==> src/rtl/projsel_pkg.sv <==
// Shared constants, state encoding and helpers for the Wishbone project-select controller.
package projsel_pkg;

    localparam int GUARD_W = 16;

    localparam logic [1:0] REG_CTRL   = 2'd0;
    localparam logic [1:0] REG_ACTIVE = 2'd1;
    localparam logic [1:0] REG_STATUS = 2'd2;
    localparam logic [1:0] REG_GUARD  = 2'd3;

    localparam int CTRL_IDX_W     = 5;
    localparam int CTRL_EN_BIT    = 8;
    localparam int STAT_BUSY_BIT  = 0;
    localparam int STAT_ERR_BIT   = 1;
    localparam int STAT_IRQ_BIT   = 2;

    typedef enum logic {
        IDLE  = 1'b0,
        DRAIN = 1'b1
    } state_e;

    typedef struct packed {
        logic                  en;
        logic [CTRL_IDX_W-1:0] idx;
    } target_t;

    // Out-of-range indices yield all-zero so a bad target can never light two enables.
    function automatic logic [31:0] onehot(input logic [CTRL_IDX_W-1:0] idx, input int unsigned n);
        logic [31:0] v;
        v = 32'd0;
        if (32'(idx) < n) begin
            v[idx] = 1'b1;
        end else begin
            v = 32'd0;
        end
        return v;
    endfunction

endpackage

==> src/rtl/wb_project_select_if.sv <==
// Wishbone slave-port bundle for the project-select controller (directions named from the slave side).
interface wb_project_select_if;
    logic        wbs_stb_i;
    logic        wbs_cyc_i;
    logic        wbs_we_i;
    logic [3:0]  wbs_sel_i;
    logic [31:0] wbs_dat_i;
    logic [31:0] wbs_adr_i;
    logic        wbs_ack_o;
    logic [31:0] wbs_dat_o;

    modport slave (
        input  wbs_stb_i, wbs_cyc_i, wbs_we_i, wbs_sel_i, wbs_dat_i, wbs_adr_i,
        output wbs_ack_o, wbs_dat_o
    );

    modport master (
        output wbs_stb_i, wbs_cyc_i, wbs_we_i, wbs_sel_i, wbs_dat_i, wbs_adr_i,
        input  wbs_ack_o, wbs_dat_o
    );
endinterface

==> src/rtl/projsel_guard_fsm.sv <==
// Guarded switch sequencer: drops all enables, counts the guard interval, then raises the target.
module projsel_guard_fsm
    import projsel_pkg::*;
#(
    parameter int NPROJ = 32
) (
    input  logic               clk,
    input  logic               rst_n,
    input  logic               start,
    input  target_t            target,
    input  logic [GUARD_W-1:0] guard,
    output logic               busy,
    output logic               done_pulse,
    output logic [NPROJ-1:0]   active
);

    state_e             state_r, state_s;
    logic [GUARD_W-1:0] cnt_r, cnt_s;
    target_t            tgt_r, tgt_s;
    logic [NPROJ-1:0]   active_r, active_s;
    logic               done_s;

    // Next-state, counter and enable-vector logic.
    always_comb begin
        state_s  = state_r;
        cnt_s    = cnt_r;
        tgt_s    = tgt_r;
        active_s = active_r;
        done_s   = 1'b0;
        case (state_r)
            IDLE: begin
                if (start) begin
                    active_s = {NPROJ{1'b0}};
                    cnt_s    = guard;
                    tgt_s    = target;
                    state_s  = DRAIN;
                end else begin
                    state_s  = IDLE;
                end
            end
            DRAIN: begin
                if (cnt_r == {GUARD_W{1'b0}}) begin
                    active_s = tgt_r.en ? NPROJ'(onehot(tgt_r.idx, NPROJ)) : {NPROJ{1'b0}};
                    done_s   = 1'b1;
                    state_s  = IDLE;
                end else begin
                    cnt_s    = cnt_r - {{(GUARD_W-1){1'b0}}, 1'b1};
                end
            end
            default: begin
                active_s = {NPROJ{1'b0}};
                state_s  = IDLE;
            end
        endcase
    end

    // State, counter, target and enable registers.
    always_ff @(posedge clk or negedge rst_n) begin
        if (!rst_n) begin
            state_r  <= IDLE;
            cnt_r    <= {GUARD_W{1'b0}};
            tgt_r    <= '{en: 1'b0, idx: {CTRL_IDX_W{1'b0}}};
            active_r <= {NPROJ{1'b0}};
        end else begin
            state_r  <= state_s;
            cnt_r    <= cnt_s;
            tgt_r    <= tgt_s;
            active_r <= active_s;
        end
    end

    assign busy       = (state_r == DRAIN);
    assign done_pulse = done_s;
    assign active     = active_r;

endmodule

==> src/rtl/wb_project_select.sv <==
// Wishbone-mapped project-select controller: register file, STATUS bits and bus decode.
// Optional LA override inputs are compiled in with `define PROJSEL_LA_OVERRIDE_EN.
`ifdef FORMAL
module projsel_onehot_chk #(
    parameter int NPROJ = 32
) (
    input logic             clk,
    input logic             rst_n,
    input logic [NPROJ-1:0] active
);
    // The enable vector may never select more than one project.
    always @(posedge clk) begin
        if (rst_n) begin
            assert ($onehot0(active));
        end
    end
endmodule
`endif

module wb_project_select
    import projsel_pkg::*;
#(
    parameter int          NPROJ         = 32,
    parameter logic [31:0] BASE_ADDR     = 32'h3000_0000,
    parameter logic [15:0] GUARD_DEFAULT = 16'd8
) (
    input  logic               wb_clk_i,
    input  logic               wb_rst_ni,
    wb_project_select_if.slave wbs,
`ifdef PROJSEL_LA_OVERRIDE_EN
    input  logic               la_ovr_en_i,
    input  logic [4:0]         la_ovr_idx_i,
`endif
    output logic [NPROJ-1:0]   active_o,
    output logic               switch_irq_o
);

    logic               ack_r;
    logic [31:0]        dat_r;
    target_t            ctrl_r, ctrl_s, new_ctrl_s, target_s;
    logic [GUARD_W-1:0] guard_r, guard_s;
    logic               err_r, err_s, irq_r, irq_s;
    logic               req_s, hit_s, wr_s;
    logic [1:0]         off_s;
    logic               ctrl_wr_s, stat_wr_s, guard_wr_s, idx_ok_s;
    logic               bus_start_s, ctrl_err_s, start_s;
    logic               busy_s, done_s;
    logic               ovr_block_s, ovr_start_s;
    target_t            ovr_tgt_s;
    logic [31:0]        rdata_s;
    logic               unused_bits_s;

    assign req_s      = wbs.wbs_stb_i & wbs.wbs_cyc_i & ~ack_r;
    assign hit_s      = (wbs.wbs_adr_i[31:4] == BASE_ADDR[31:4]);
    assign off_s      = wbs.wbs_adr_i[3:2];
    assign wr_s       = req_s & hit_s & wbs.wbs_we_i;
    assign ctrl_wr_s  = wr_s & (off_s == REG_CTRL) & wbs.wbs_sel_i[0];
    assign stat_wr_s  = wr_s & (off_s == REG_STATUS) & wbs.wbs_sel_i[0];
    assign guard_wr_s = wr_s & (off_s == REG_GUARD);
    assign idx_ok_s   = ({1'b0, wbs.wbs_dat_i[CTRL_IDX_W-1:0]} < 6'(NPROJ));

    assign new_ctrl_s.idx = wbs.wbs_dat_i[CTRL_IDX_W-1:0];
    assign new_ctrl_s.en  = wbs.wbs_sel_i[1] ? wbs.wbs_dat_i[CTRL_EN_BIT] : ctrl_r.en;

    // A bus switch is refused while a switch runs, the index is out of range, or the LA owns selection.
    assign bus_start_s = ctrl_wr_s & idx_ok_s & ~busy_s & ~ovr_block_s;
    assign ctrl_err_s  = ctrl_wr_s & ~bus_start_s;
    assign start_s     = bus_start_s | ovr_start_s;
    assign target_s    = bus_start_s ? new_ctrl_s : ovr_tgt_s;

`ifdef PROJSEL_LA_OVERRIDE_EN
    logic       ovr_en_q_r;
    logic [4:0] ovr_idx_q_r, ovr_pend_idx_r, ovr_pend_idx_s;
    logic       ovr_pend_r, ovr_pend_s, ovr_trig_s;

    assign ovr_block_s    = la_ovr_en_i;
    assign ovr_trig_s     = la_ovr_en_i & (~ovr_en_q_r | (la_ovr_idx_i != ovr_idx_q_r));
    assign ovr_start_s    = ovr_pend_r & ~busy_s & ~bus_start_s;
    assign ovr_pend_s     = la_ovr_en_i & (ovr_trig_s | (ovr_pend_r & ~ovr_start_s));
    assign ovr_pend_idx_s = ovr_trig_s ? la_ovr_idx_i : ovr_pend_idx_r;
    assign ovr_tgt_s      = '{en: 1'b1, idx: ovr_pend_idx_r};

    // Override edge/change detection and the held request that waits out a busy switch.
    always_ff @(posedge wb_clk_i or negedge wb_rst_ni) begin
        if (!wb_rst_ni) begin
            ovr_en_q_r     <= 1'b0;
            ovr_idx_q_r    <= 5'd0;
            ovr_pend_r     <= 1'b0;
            ovr_pend_idx_r <= 5'd0;
        end else begin
            ovr_en_q_r     <= la_ovr_en_i;
            ovr_idx_q_r    <= la_ovr_idx_i;
            ovr_pend_r     <= ovr_pend_s;
            ovr_pend_idx_r <= ovr_pend_idx_s;
        end
    end
`else
    assign ovr_block_s = 1'b0;
    assign ovr_start_s = 1'b0;
    assign ovr_tgt_s   = '{en: 1'b0, idx: {CTRL_IDX_W{1'b0}}};
`endif

    // Register-file next values; a status set on the same edge as its W1C wins.
    always_comb begin
        ctrl_s        = bus_start_s ? new_ctrl_s : ctrl_r;
        guard_s[7:0]  = (guard_wr_s & wbs.wbs_sel_i[0]) ? wbs.wbs_dat_i[7:0]  : guard_r[7:0];
        guard_s[15:8] = (guard_wr_s & wbs.wbs_sel_i[1]) ? wbs.wbs_dat_i[15:8] : guard_r[15:8];
        err_s         = ctrl_err_s | (err_r & ~(stat_wr_s & wbs.wbs_dat_i[STAT_ERR_BIT]));
        irq_s         = done_s     | (irq_r & ~(stat_wr_s & wbs.wbs_dat_i[STAT_IRQ_BIT]));
    end

    // Read-data mux; anything outside the window reads as zero.
    always_comb begin
        rdata_s = 32'd0;
        if (hit_s) begin
            case (off_s)
                REG_CTRL:   rdata_s = {23'd0, ctrl_r.en, 3'd0, ctrl_r.idx};
                REG_ACTIVE: rdata_s = 32'(active_o);
                REG_STATUS: rdata_s = {29'd0, irq_r, err_r, busy_s};
                REG_GUARD:  rdata_s = {16'd0, guard_r};
                default:    rdata_s = 32'd0;
            endcase
        end else begin
            rdata_s = 32'd0;
        end
    end

    // Bus response and register-file state.
    always_ff @(posedge wb_clk_i or negedge wb_rst_ni) begin
        if (!wb_rst_ni) begin
            ack_r   <= 1'b0;
            dat_r   <= 32'd0;
            ctrl_r  <= '{en: 1'b0, idx: {CTRL_IDX_W{1'b0}}};
            guard_r <= GUARD_DEFAULT;
            err_r   <= 1'b0;
            irq_r   <= 1'b0;
        end else begin
            ack_r   <= req_s;
            dat_r   <= req_s ? rdata_s : 32'd0;
            ctrl_r  <= ctrl_s;
            guard_r <= guard_s;
            err_r   <= err_s;
            irq_r   <= irq_s;
        end
    end

    projsel_guard_fsm #(
        .NPROJ (NPROJ)
    ) u_guard_fsm (
        .clk        (wb_clk_i),
        .rst_n      (wb_rst_ni),
        .start      (start_s),
        .target     (target_s),
        .guard      (guard_r),
        .busy       (busy_s),
        .done_pulse (done_s),
        .active     (active_o)
    );

`ifdef FORMAL
    projsel_onehot_chk #(
        .NPROJ (NPROJ)
    ) u_onehot_chk (
        .clk    (wb_clk_i),
        .rst_n  (wb_rst_ni),
        .active (active_o)
    );
`endif

    assign unused_bits_s  = ^{wbs.wbs_adr_i[1:0], wbs.wbs_dat_i[31:16], wbs.wbs_sel_i[3:2]};
    assign wbs.wbs_ack_o  = ack_r;
    assign wbs.wbs_dat_o  = dat_r;
    assign switch_irq_o   = irq_r;

endmodule

==> src/flat_wrapper.sv <==
// flat-port wrapper written by rule: the top's interface ports become plain ports
module wb_project_select_flat import projsel_pkg::*;
#(
    parameter int          NPROJ         = 32,
    parameter logic [31:0] BASE_ADDR     = 32'h3000_0000,
    parameter logic [15:0] GUARD_DEFAULT = 16'd8
)
  (wb_clk_i, wb_rst_ni, active_o, switch_irq_o, wbs_wbs_stb_i, wbs_wbs_cyc_i, wbs_wbs_we_i, wbs_wbs_sel_i, wbs_wbs_dat_i, wbs_wbs_adr_i, wbs_wbs_ack_o, wbs_wbs_dat_o);
  wb_project_select_if wbs_i ();
  input  logic wb_clk_i;
  input  logic wb_rst_ni;
  output logic [NPROJ-1:0] active_o;
  output logic switch_irq_o;
  input wire logic [$bits(wbs_i.wbs_stb_i)-1:0] wbs_wbs_stb_i;
  input wire logic [$bits(wbs_i.wbs_cyc_i)-1:0] wbs_wbs_cyc_i;
  input wire logic [$bits(wbs_i.wbs_we_i)-1:0] wbs_wbs_we_i;
  input wire logic [$bits(wbs_i.wbs_sel_i)-1:0] wbs_wbs_sel_i;
  input wire logic [$bits(wbs_i.wbs_dat_i)-1:0] wbs_wbs_dat_i;
  input wire logic [$bits(wbs_i.wbs_adr_i)-1:0] wbs_wbs_adr_i;
  output wire logic [$bits(wbs_i.wbs_ack_o)-1:0] wbs_wbs_ack_o;
  output wire logic [$bits(wbs_i.wbs_dat_o)-1:0] wbs_wbs_dat_o;
  assign wbs_i.wbs_stb_i = wbs_wbs_stb_i;
  assign wbs_i.wbs_cyc_i = wbs_wbs_cyc_i;
  assign wbs_i.wbs_we_i = wbs_wbs_we_i;
  assign wbs_i.wbs_sel_i = wbs_wbs_sel_i;
  assign wbs_i.wbs_dat_i = wbs_wbs_dat_i;
  assign wbs_i.wbs_adr_i = wbs_wbs_adr_i;
  assign wbs_wbs_ack_o = wbs_i.wbs_ack_o;
  assign wbs_wbs_dat_o = wbs_i.wbs_dat_o;
  wb_project_select #(.NPROJ(NPROJ), .BASE_ADDR(BASE_ADDR), .GUARD_DEFAULT(GUARD_DEFAULT)) u_core (.wb_clk_i(wb_clk_i), .wb_rst_ni(wb_rst_ni), .wbs(wbs_i), .active_o(active_o), .switch_irq_o(switch_irq_o));
endmodule
==> config.mk <==
export PLATFORM = asap7
export DESIGN_NAME = wb_project_select_flat
export DESIGN_NICKNAME = d
export VERILOG_FILES = /design/src/rtl/projsel_pkg.sv /design/src/rtl/wb_project_select_if.sv /design/src/rtl/projsel_guard_fsm.sv /design/src/rtl/wb_project_select.sv /design/src/flat_wrapper.sv
export SDC_FILE = /design/constraint.sdc
export NUM_CORES = 1
export LEC_CHECK = 0
export BUFFER_PORTS_ARGS = -buffer_cell BUFx4_ASAP7_75t_R
export CORE_MARGIN = 1
export CORE_UTILIZATION = 60
export CORNER = WC
export CTS_BUF_LIST = BUFx4_ASAP7_75t_R
export DETAILED_ROUTE_END_ITERATION = 7
export PLACE_DENSITY = 0.85
export SKIP_CTS_REPAIR_TIMING = 1
export SLEW_MARGIN = 15
export SYNTH_ARGS = -nofsm -noshare
export SYNTH_HDL_FRONTEND = slang
export SYNTH_SLANG_ARGS = --single-unit
==> constraint.sdc <==
# times in ps, capacitances in fF
create_clock -name wb_clk_i -period 1240 [get_ports wb_clk_i]
set_clock_uncertainty 5 [all_clocks]
set_input_delay 124 -clock wb_clk_i [delete_from_list [all_inputs] [get_ports wb_clk_i]]
set_output_delay 124 -clock wb_clk_i [all_outputs]
set_load 0.5 [all_outputs]
* Word level (Yosys, flattened, before mapping)
Index checks and enable logic that the tools add are counted.
Word-level totals: flip-flop bits (word level) 112, bits in latches 0, RAM bits 0, memory bits (read-only) 0, input bits 73, output and inout port bits 66, memories kept 0
Operators by class: add/subtract/negate cells 1, multiply operators 0, divide/modulo/power cells 0, magnitude comparators 2, eq/ne operators 7, shifts and indexed selects 0, multiplexer cells 18, bitwise logic cells 24, reductions and logical operators 6
Operators by type and width (count):
- 32-bit 2-to-1 mux | 5
- 32-bit case mux with 4 select lines | 1
- 32-bit case mux with 2 select lines | 1
- 16-bit 2-to-1 mux | 2
- 16-bit case mux with 2 select lines | 1
- 28-bit by 26-bit == test with 1-bit output, second input constant | 1
- 1-bit bitwise AND | 17
- 16-bit logical NOT | 1
- 16-bit by 1-bit subtractor with 16-bit output, second input constant | 1
- 5-bit by 6-bit less-than comparator with 1-bit output, second input constant | 1
- 1-bit 2-to-1 mux | 6
- 2-bit AND reduction | 3
- 1-bit demux with 5-bit select | 1
- 5-bit by 1-bit greater-or-equal comparator with 1-bit output, second input constant | 1
- 1-bit NOT | 5
- 2-bit == test, second input constant | 2
- 2-bit by 1-bit inequality test with 1-bit output, second input constant | 2
- 2-bit by 1-bit == test with 1-bit output, second input constant | 1
- 2-bit logical NOT | 1
- 2-bit inequality test, second input constant | 1
- 1-bit bitwise OR | 2
- 1-bit case mux with 2 select lines | 1
- 1-bit logical AND | 1

* Longest topological paths before layout
Gate-level depths: netlist of run 1.
word-level depth 10, mapped depth 9

* By module
A second synthesis of run 1 with hierarchy kept.
Unflattened totals: cell total of the unflattened synthesis 667, area total of the unflattened synthesis 90.556 µm²
Modules (own cells, without submodules):
- projsel_guard_fsm | times used 1, cells an instance 368, area each 49.149 µm², sequential area each 20.849 µm²
- wb_project_select | times used 1, cells an instance 299, area each 41.407 µm², sequential area each 21.608 µm²

* Worst setup path before layout of run 1
Ideal clock, no wire load.
kind input to register, start point in wbs_wbs_adr_i[17], end point reg u_core.u_guard_fsm.cnt_r[13], setup time 33.0 ps, arrival time 535.8 ps, required time 1202.0 ps, path slack 666.2 ps, cell stages on the path 9, cell sequence OR4x1 OR5x1 OR3x1 OR4x1 BUFx6f AND2x4 INVx11 AO32x1 BUFx3
Between the ends: word-level cells in the longest chain between the ends 8
RTL lines:
- start, declared | line flat_wrapper.sv:19 | input wire logic [$bits(wbs_i.wbs_adr_i)-1:0] wbs_wbs_adr_i;
- 28-bit by 26-bit == test with 1-bit output | line wb_project_select.sv:54 | assign hit_s = (wbs.wbs_adr_i[31:4] == BASE_ADDR[31:4]);
- 1-bit bitwise AND (2 in a row) | line wb_project_select.sv:56 | assign wr_s = req_s & hit_s & wbs.wbs_we_i;
- 1-bit bitwise AND (2 in a row) | line wb_project_select.sv:57 | assign ctrl_wr_s = wr_s & (off_s == REG_CTRL) & wbs.wbs_sel_i[0];
- 1-bit bitwise AND | line wb_project_select.sv:66 | assign bus_start_s = ctrl_wr_s & idx_ok_s & ~busy_s & ~ovr_block_s;
- 2-bit by 1-bit inequality test with 1-bit output (no line)
- 2-bit AND reduction (no line)
- end signal, assigned | line projsel_guard_fsm.sv:61 | cnt_r <= {GUARD_W{1'b0}};
- end signal, assigned | line projsel_guard_fsm.sv:66 | cnt_r <= cnt_s;
- end, declared | line projsel_guard_fsm.sv:18 | logic [GUARD_W-1:0] cnt_r, cnt_s;
No other way between the ends. A chain may end at the register's enable or synchronous reset.

* Worst setup path after layout of run 1
start point reg u_core.u_guard_fsm.cnt_r[0], end point reg u_core.u_guard_fsm.active_r[30] (netlist: u_core.u_guard_fsm.active[30])
Between the ends: word-level cells in the longest chain between the ends 3
RTL lines:
- 16-bit logical NOT | line projsel_guard_fsm.sv:42 | if (cnt_r == {GUARD_W{1'b0}}) begin
- 2-bit by 1-bit inequality test with 1-bit output (no line)
- 2-bit AND reduction (no line)
- end signal, assigned | line projsel_guard_fsm.sv:63 | active_r <= {NPROJ{1'b0}};
- end signal, assigned | line projsel_guard_fsm.sv:68 | active_r <= active_s;
- end, declared | line projsel_guard_fsm.sv:20 | logic [NPROJ-1:0] active_r, active_s;
No other way between the ends.

==> results of run 1 <==
## kinds of logic (layout without fill, tap and decap cells)
logic type,after synthesis,after routing,synth area share
flops,106,106,0.530
simple gates,141,141,0.173
xor+xnor,1,1,0.00211
other cells,1,106,0.000577
compound gates,120,120,0.197
buf+inv,130,232,0.0973
## power by group through the flow
stage	combinational [mW]	sequential (mW)	clock (mW)
finish	0.0102	0.0590	0.0397
global route	0.0108	0.0590	0.0425
CTS	0.00962	0.0590	0.0400
detailed placement	0.00962	0.0610	0
global placement	0.00950	0.0610	0
floorplan	0.00410	0.0610	0
## state kept, by name, summed over array words and instances (netlist names)
signal,flops
u_core.wbs.wbs_ack_o,1
u_core.err_r,1
u_core.u_guard_fsm.cnt_r,16
u_core.switch_irq_o,1
u_core.guard_r,16
u_core.wbs.wbs_dat_o,32
u_core.ctrl_r,6
u_core.u_guard_fsm.active,32
u_core.u_guard_fsm.busy,1
## worst register-to-register path, delay by kind of cell (launching register included)
family	cells	stage delay, ps
buffers and inverters	1	137
AND/OR/NAND/NOR	5	371
flip-flops	1	130
AO/OA/AOI/OAI	1	50
## cells in the mapped netlist (3+ instances only)
library cell and instances:
OA21x2 32, AO21x1 9, BUFx3 10, AND4x1 7
INVx1 91, OR3x1 16, AND2x2 5, AND3x1 29
OAI21x1 6, OR5x1 8, AOI21x1 5, OAI22x1 33
NAND2x1 48, BUFx6f 4, OA211x2 23, DFFASRHQNx1 106
OR4x1 7, NOR2x1 11, AND5x1 3, BUFx2 24
AOI221x1 6
## final cells by class
| cell class | count | area share |
|---|---|---|
| tie cells | 106 | 0.0492 |
| clock buffers | 10 | 0.0108 |
| well taps | 82 | 0.0254 |
| clock inverters | 6 | 0.00558 |
| flip-flops and latches | 106 | 0.427 |
| multi-input cells | 262 | 0.300 |
| inverters | 92 | 0.0443 |
| repair buffers | 124 | 0.138 |
## worst paths after layout
kind                                          startpoint                       endpoint  cells past startpoint
hold reg to reg            u_core.u_guard_fsm.active[29]  u_core.u_guard_fsm.active[29]                      1
max in group asynchronous                      wb_rst_ni  u_core.u_guard_fsm.active[14]                      4
hold / removal                                 wb_rst_ni             u_core.guard_r[10]                      1
setup / recovery             u_core.u_guard_fsm.cnt_r[0]  u_core.u_guard_fsm.active[30]                      7
min in group wb_clk_i                      wbs_wbs_stb_i           u_core.wbs.wbs_ack_o                      2
setup reg to reg             u_core.u_guard_fsm.cnt_r[0]  u_core.u_guard_fsm.active[30]                      7
## per-layer routing
layer  vias up  share of wire  global-route usage
M1        1976              -                   -
M2        2963           0.33               0.252
M3         454           0.50               0.224
M4          57           0.14              0.0353
M5           0          0.024              0.0294
M6           0              0                   0
M7           -              0                   0
## through the flow
stage / utilization / power [mW] / hold WS [ps] / setup slack, ps / cells
floorplan: - / 0.0651 / 74.9 / 666 / 604
global placement: 0.743 / 0.0705 / 78.8 / 475 / 770
detailed placement: 0.743 / 0.0707 / 78.5 / 465 / 770
CTS: 0.756 / 0.109 / 48.2 / 556 / 786
global route: 0.761 / 0.112 / 43.3 / 531 / 788
finish: 0.761 / 0.109 / 40.6 / 541 / 788
==> results_dict.tcl, run 1 <==
set metrics [dict create \
    insertion_delay_ps 98 \
    synthFlopType "DFFASRHQNx1" \
    finalWorstPathRequiredPeriod_ps 699 \
    path_class "flop to flop" \
    ys_warn_count 1 \
    final_cell_area_um2 94.1 \
    post_dp_cell_area_um2 92.0 \
    p_comb_frac 0.094 \
    p_seq_frac 0.541 \
    cpMostUsedCell "AND4x2" \
    finalHoldViolCount 0 \
    antennaDiodeCount 0 \
    ios 139 \
    async_flop_share 1.00 \
    reg2reg_slack_ps 541 \
    grt_first_pass_wirelength_um 2480 \
    arrival_ps 783 \
    nets 774 \
    dr.pass1.iters 5 \
    syn_area_um2 75.8 \
    yosysTopAreaCell "DFFASRHQNx1" \
    wl_m2_um 518 \
    multiInputGateArea_um2 28.2 \
    num_vias 5450 \
    netSwitchingPower_mw 0.0316 \
    rows 41 \
    wl_m4_um 222 \
    setup_viol 0 \
    cp.required_ps 1325 \
    drt-initial-drc-count 175 \
    die_h_um 13.2 \
    ys_seq_area_frac 0.530 \
    status "finished clean" \
    core_um2 124 \
    dr_wl_m3_um 789 \
    final.period_utilization 0.563 \
    drive_gt1_frac 0.297 \
    wl_per_cell_um 1.99 \
    cts_inserted_buffers 9 \
    place_congestion 0.563 \
    final_cell_mix "128 x BUFx4, 106 x DFFASRHQNx1, 106 x TIEHIx1" \
    min_path_type "input port to async pin" \
    worst-path-max-fanout 18 \
    initial_core_util 0.613 \
    drv_slew 0 \
    portBuffers 118 \
    netSwitchingFraction 0.290 \
    grt-ovfl-total 0 \
    die-area_um2 175 \
    slowest_delay_ps 130 \
    clock_power_share 0.365 \
    rsz0062_at_grt "false" \
    final_common_cell "BUFx4" \
    grtUsageTotal 0.110 \
    synth_top_area_frac 0.530 \
    hpwl_um 1180 \
    p_per_area_mw_per_mm2 1160 \
    yosysUniqueCellTypes 34 \
    htree_levels 3 \
    route.detailed.drc 0 \
    power.internal_mw 0.0762 \
    grt_pass1_vias 4986 \
    relSlewSlack 0.267 \
    crit_chain "AND4x2 -> AND4x2 -> NAND3x1 -> OR3x1 -> NAND2x2 -> BUFx2 -> OAI22x1" \
    startpoint_type "flop" \
    clockBufferDepth 2 \
    die_w_um 13.2 \
    end_kind "flop" \
    cts_sinks 106 \
    via_per_inst 6.92 \
    achievable-frequency_ghz 1.43 \
    synth_area_leaders "DFFASRHQNx1 53%, OAI22x1 6.3%, NAND2x1 5.5%" \
    synth_cells 499 \
    grt_max_degree 58 \
    worstMarginPinSlew_ps 235 \
    syn_avg_cell_area_um2 0.152 \
    path_delay_family "simple AND/OR/NAND/NOR gates" \
    cts-root-buf "BUFx4" \
    cts_tree "built" \
    synthToLayoutAreaGrowth_pct 24.1 \
    clkTransAtPathRegs_ps 45 \
    path_buf_inv 1 \
    routed_wl_um 1570 \
    cp_slowest_cell "DFFASRHQNx1" \
    tns_ps 0 \
    final-seq-area_um2 40.2 \
    postRouteAntennaNets 0 \
    ir_drop_mv 0.786 \
    synth-seq-cells 106 \
    maxCapViolCount 0 \
    fill_cells 607 \
    p_leak_nw 1080 \
]
No activity file was read; power rests on OpenSTA's default activity.
==> run 2: changes to the inputs <==
CORE_UTILIZATION = 51   (was 60)
PLACE_DENSITY = 0.77   (was 0.85)
clock period = 570 ps   (was 1240 ps; I/O delays follow)
==> run 2 against run 1 <==
  * Global-route usage shrank 0.61 points
  * Critical endpoint is now u_core.u_guard_fsm.active[14]
  * Fmax grew 26%
  * Die area grew 15%
  * Highest routed layer unchanged
  * Sequential power grew 120%
  * Largest power group unchanged
==> results_dict.tcl, run 2 (synthesis results as in run 1) <==
set metrics [dict create \
    status "finished clean" \
    rsz0062_at_grt "false" \
    dp_cells 793 \
    cts-root-buf "BUFx4" \
    clkTransAtPathRegs_ps 49 \
    end_kind "flop" \
    finalWorstPathRequiredPeriod_ps 553 \
    cts_sinks 106 \
    startpoint_type "flop" \
    multiInputGateArea_um2 28.3 \
    cts_inserted_buffers 9 \
    cp.required_ps 630 \
    route.detailed.drc 0 \
    fill_cells 734 \
    initial_core_util 0.525 \
    finalHoldViolCount 0 \
    grt_first_pass_wirelength_um 2620 \
    core_um2 144 \
    cpMostUsedCell "AND4x2" \
    path_class "flop to flop" \
    min-delay-start "wbs_wbs_cyc_i" \
    clockBufferDepth 2 \
    synthToLayoutAreaGrowth_pct 29.1 \
    place_congestion 0.580 \
    final_common_cell "BUFx4" \
    via_per_inst 6.79 \
    crit_chain "AND4x2 -> AND4x2 -> NAND3x1 -> OR3x1 -> OR5x2 -> OAI22x1" \
    hpwl_um 1250 \
    worstMarginPinSlew_ps 249 \
    die_h_um 14.2 \
    insertion_delay_ps 102 \
    path_delay_family "simple AND/OR/NAND/NOR gates" \
    num_vias 5652 \
    tns_ps 0 \
    drv_slew 0 \
    fin_cells 832 \
    nets 812 \
    final_cell_mix "127 x BUFx4, 106 x DFFASRHQNx1, 106 x TIEHIx1" \
    arrival_ps 612 \
    dr.pass1.iters 4 \
    grt_max_degree 70 \
    wl_per_cell_um 2.01 \
    min_path_type "input port to flop" \
    worst-path-max-fanout 8 \
    reg2reg_from "u_core.u_guard_fsm.cnt_r[3]" \
    die-area_um2 201 \
    cts_tree "built" \
    antennaDiodeCount 0 \
    rows 44 \
    startpoint "u_core.u_guard_fsm.cnt_r[3]" \
    p_per_area_mw_per_mm2 2490 \
    postRouteAntennaNets 0 \
    routed_wl_um 1670 \
    cp_slowest_cell "OR5x2" \
    grt_pass1_vias 5223 \
    grtUsageTotal 0.104 \
    die_w_um 14.2 \
    final.period_utilization 0.970 \
    ios 139 \
    ir_drop_mv 1.37 \
    path_buf_inv 0 \
    achievable-frequency_ghz 1.81 \
    final-seq-area_um2 40.2 \
    setup_viol 0 \
    drt-initial-drc-count 134 \
    drive_gt1_frac 0.339 \
    htree_levels 3 \
    portBuffers 118 \
    relSlewSlack 0.221 \
    p_leak_nw 1150 \
    grt-ovfl-total 0 \
    maxCapViolCount 0 \
    slowest_delay_ps 131 \
]
run 2: cell type report:
class	count	area share
multi-input cells	262	0.289
tie cells	106	0.0473
flip-flops and latches	106	0.410
repair buffers	162	0.164
clock inverters	7	0.0118
inverters	92	0.0426
clock buffers	9	0.00938
well taps	88	0.0262
run 2: path summary, 6_finish.rpt:
kind / end / slack (ps) / cells after the start
max: u_core.u_guard_fsm.active[14] / 17 / 6
min: u_core.wbs.wbs_ack_o / 8 / 3
max reg2reg: u_core.u_guard_fsm.active[14] / 17 / 6
min reg2reg: u_core.u_guard_fsm.active[24] / 77 / 1
max in group asynchronous: u_core.wbs.wbs_dat_o[7] / 390 / 6
min in group asynchronous: u_core.guard_r[1] / 20 / 4
run 2: metrics by stage:
step                      power, mW   util  worst slack, ps  instance area (µm²)  hold slack (ps)
after floorplan               0.141      -             24.0                 80.4             9.16
after global placement        0.153  0.649             12.0                 93.7             78.8
after detailed placement      0.153  0.649             5.21                 93.7             78.8
after CTS                     0.241  0.663             5.38                 95.8            -21.8
after global routing          0.250  0.678             4.87                 97.9             3.92
final                         0.244  0.678             17.3                 97.9             8.50
run 2: power by group:
part           total (mW)  switching [mW]  internal (mW)
clock              0.0924          0.0631         0.0292
sequential          0.128       0.0000486          0.128
combinational      0.0238          0.0125         0.0105
total               0.244          0.0756          0.167
run 2: worst register-to-register path, stage delays in order (launching register included):
cell	delay, ps
DFFASRHQNx1	106
AND4x2	74
AND4x2	75
NAND3x1	25
OR3x1	63
OR5x2	132
OAI22x1	37
run 2: per-layer routing:
metal  track usage  wire length [µm]
M2           0.234               564
M3           0.209               838
M4          0.0377               204
M5          0.0276                64
M6               0                 0
M7               0                 0
==> run 3: changes to the inputs <==
GPL_ROUTABILITY_DRIVEN = 0   (was default)
GPL_TIMING_DRIVEN = 0   (was default)
==> run 3 against run 2 <==
  * Total power shrank 3.2%
  * Via count rose by 3.0%
  * Utilization is 1.2 points higher
  * Global-route usage increased by 0.32 points
  * Fmax decreased by 1.4%
  * Register-to-register slack worse by 8 ps
  * Sequential share of layout area fell by 0.71 points
  * Design area rose by 1.8%
  * Combinational power increased by 2%
  * Clock-buffer cell count stayed put
  * Setup slack lost 7.7 ps
  * Sequential power hardly changed
  * Critical endpoint is now u_core.u_guard_fsm.active[24]
  * Largest cell class unchanged
  * Largest power group unchanged
==> results_dict.tcl, run 3 (synthesis results as in run 1) <==
set metrics [dict create \
    path_buf_inv 2 \
    ios 139 \
    rsz0062_at_grt "false" \
    p_comb_frac 0.102 \
    min_path_type "input port to flop" \
    die_w_um 14.2 \
    finalHoldViolCount 0 \
    postRouteAntennaNets 0 \
    netSwitchingFraction 0.296 \
    slowest_delay_ps 118 \
    antennaDiodeCount 0 \
    path_class "flop to flop" \
    portBuffers 118 \
    initial_core_util 0.525 \
    netSwitchingPower_mw 0.0698 \
    worst-path-max-fanout 8 \
    drt-initial-drc-count 101 \
    finalWorstPathRequiredPeriod_ps 560 \
    grt_first_pass_wirelength_um 2690 \
    setup_viol 0 \
    p_seq_frac 0.542 \
    cts_inserted_buffers 9 \
    p_leak_nw 1220 \
    insertion_delay_ps 100 \
    grtUsageTotal 0.107 \
    arrival_ps 621 \
    path_delay_family "simple AND/OR/NAND/NOR gates" \
    wl_per_cell_um 2.04 \
    final.period_utilization 0.983 \
    grt-ovfl-total 0 \
    die_h_um 14.2 \
    achievable-frequency_ghz 1.78 \
    final_cell_mix "126 x BUFx4, 106 x DFFASRHQNx1, 106 x TIEHIx1" \
    htree_levels 3 \
    cts_tree "built" \
    clock_power_share 0.356 \
    routed_wl_um 1750 \
    dp_cells 812 \
    p_per_area_mw_per_mm2 2370 \
    drive_gt1_frac 0.358 \
    maxCapViolCount 0 \
    final_common_cell "BUFx4" \
    rows 44 \
    cts-root-buf "BUFx4" \
    hpwl_um 1310 \
    tns_ps 0 \
    grt_pass1_vias 5316 \
    grt_max_degree 43 \
    ir_drop_mv 1.37 \
    fin_cells 860 \
    wl_m2_um 587 \
    end_kind "flop" \
    relSlewSlack 0.351 \
    status "finished clean" \
    nets 840 \
    core_um2 144 \
    cp_slowest_cell "DFFASRHQNx1" \
    synthToLayoutAreaGrowth_pct 31.4 \
    cp.required_ps 631 \
    power.internal_mw 0.165 \
    worstMarginPinSlew_ps 208 \
    final_util 0.691 \
    route.detailed.drc 0 \
    dr.pass1.iters 4 \
    clkTransAtPathRegs_ps 47 \
    cts_sinks 106 \
    die-area_um2 201 \
    crit_chain "AND4x2 -> AND4x2 -> NAND3x1 -> OR3x1 -> BUFx3 -> OR5x1 -> BUFx3 -> OAI22x1" \
    num_vias 5821 \
    drv_slew 0 \
    dr_wl_m3_um 889 \
    wl_m4_um 215 \
    clockBufferDepth 2 \
    startpoint_type "flop" \
    via_per_inst 6.77 \
]
-- run 3: cell types whose count changed in the layout (fill, tap and decap cells not counted), moves of 2 or more --
cell | before | now
OR5x1 | 4 | 8
BUFx2 | 35 | 56
CKINVDCx5p33 | 2 | 0
OR5x2 | 4 | 0
BUFx6f | 4 | 7
BUFx3 | 3 | 7
INVx4 | 1 | 3
-- run 3: layout make-up --
class,instances,area [µm²]
tap,88,2.57
sequential,106,40.2
tie,106,4.64
fill,760,44.7
clock inverter,7,0.554
inverter,92,4.17
clock buffer,9,0.919
multi-input combinational,262,28.2
buffer,38,3.38
timing repair buffer,152,15.0
-- run 3: metal layers --
| layer | up-vias | GRT usage | share of wire |
|---|---|---|---|
| M3 | 469 | 0.218 | 0.51 |
| M5 | 0 | 0.0264 | 0.034 |
| M4 | 71 | 0.0407 | 0.12 |
| M1 | 2108 | - | - |
| M7 | - | 0 | 0 |
| M6 | 0 | 0 | 0 |
| M2 | 3173 | 0.239 | 0.34 |
-- run 3: final timing paths --
check / from / slack [ps] / cells after the start / end
max: u_core.u_guard_fsm.cnt_r[0] / 10 / 8 / u_core.u_guard_fsm.active[24]
min: wbs_wbs_cyc_i / 11 / 3 / u_core.wbs.wbs_ack_o
max reg2reg: u_core.u_guard_fsm.cnt_r[0] / 10 / 8 / u_core.u_guard_fsm.active[24]
min reg2reg: u_core.u_guard_fsm.active[12] / 78 / 1 / u_core.u_guard_fsm.active[12]
max in group asynchronous: wb_rst_ni / 394 / 4 / u_core.guard_r[3]
min in group asynchronous: wb_rst_ni / 19 / 4 / u_core.u_guard_fsm.cnt_r[0]
-- run 3: power by group through the flow --
stage / clock (mW) / combinational, mW / sequential (mW)
after CTS: 0.0852 / 0.0218 / 0.128
after global routing: 0.0896 / 0.0254 / 0.128
after detailed placement: 0 / 0.0218 / 0.132
after floorplan: 0 / 0.00828 / 0.132
final: 0.0841 / 0.0242 / 0.128
after global placement: 0 / 0.0204 / 0.133
-- run 3: worst register-to-register path: cells and delay by family (launching register included) --
family          cells  stage delay [ps]
flops               1              118
simple gates        5              286
buf+inv             2               88
compound gates      1               30
-- run 3: stage by stage --
step | power, mW | hold WS (ps) | setup WS [ps] | cell area (µm²)
after floorplan | 0.141 | 9.16 | 24.0 | 80.4
after global placement | 0.153 | 77.9 | -8.49 | 95.0
after detailed placement | 0.154 | 74.8 | -14.7 | 95.7
after CTS | 0.235 | -42.5 | -23.4 | 97.2
after global routing | 0.243 | 6.10 | 0.470 | 99.7
final | 0.236 | 11.0 | 9.58 | 99.7
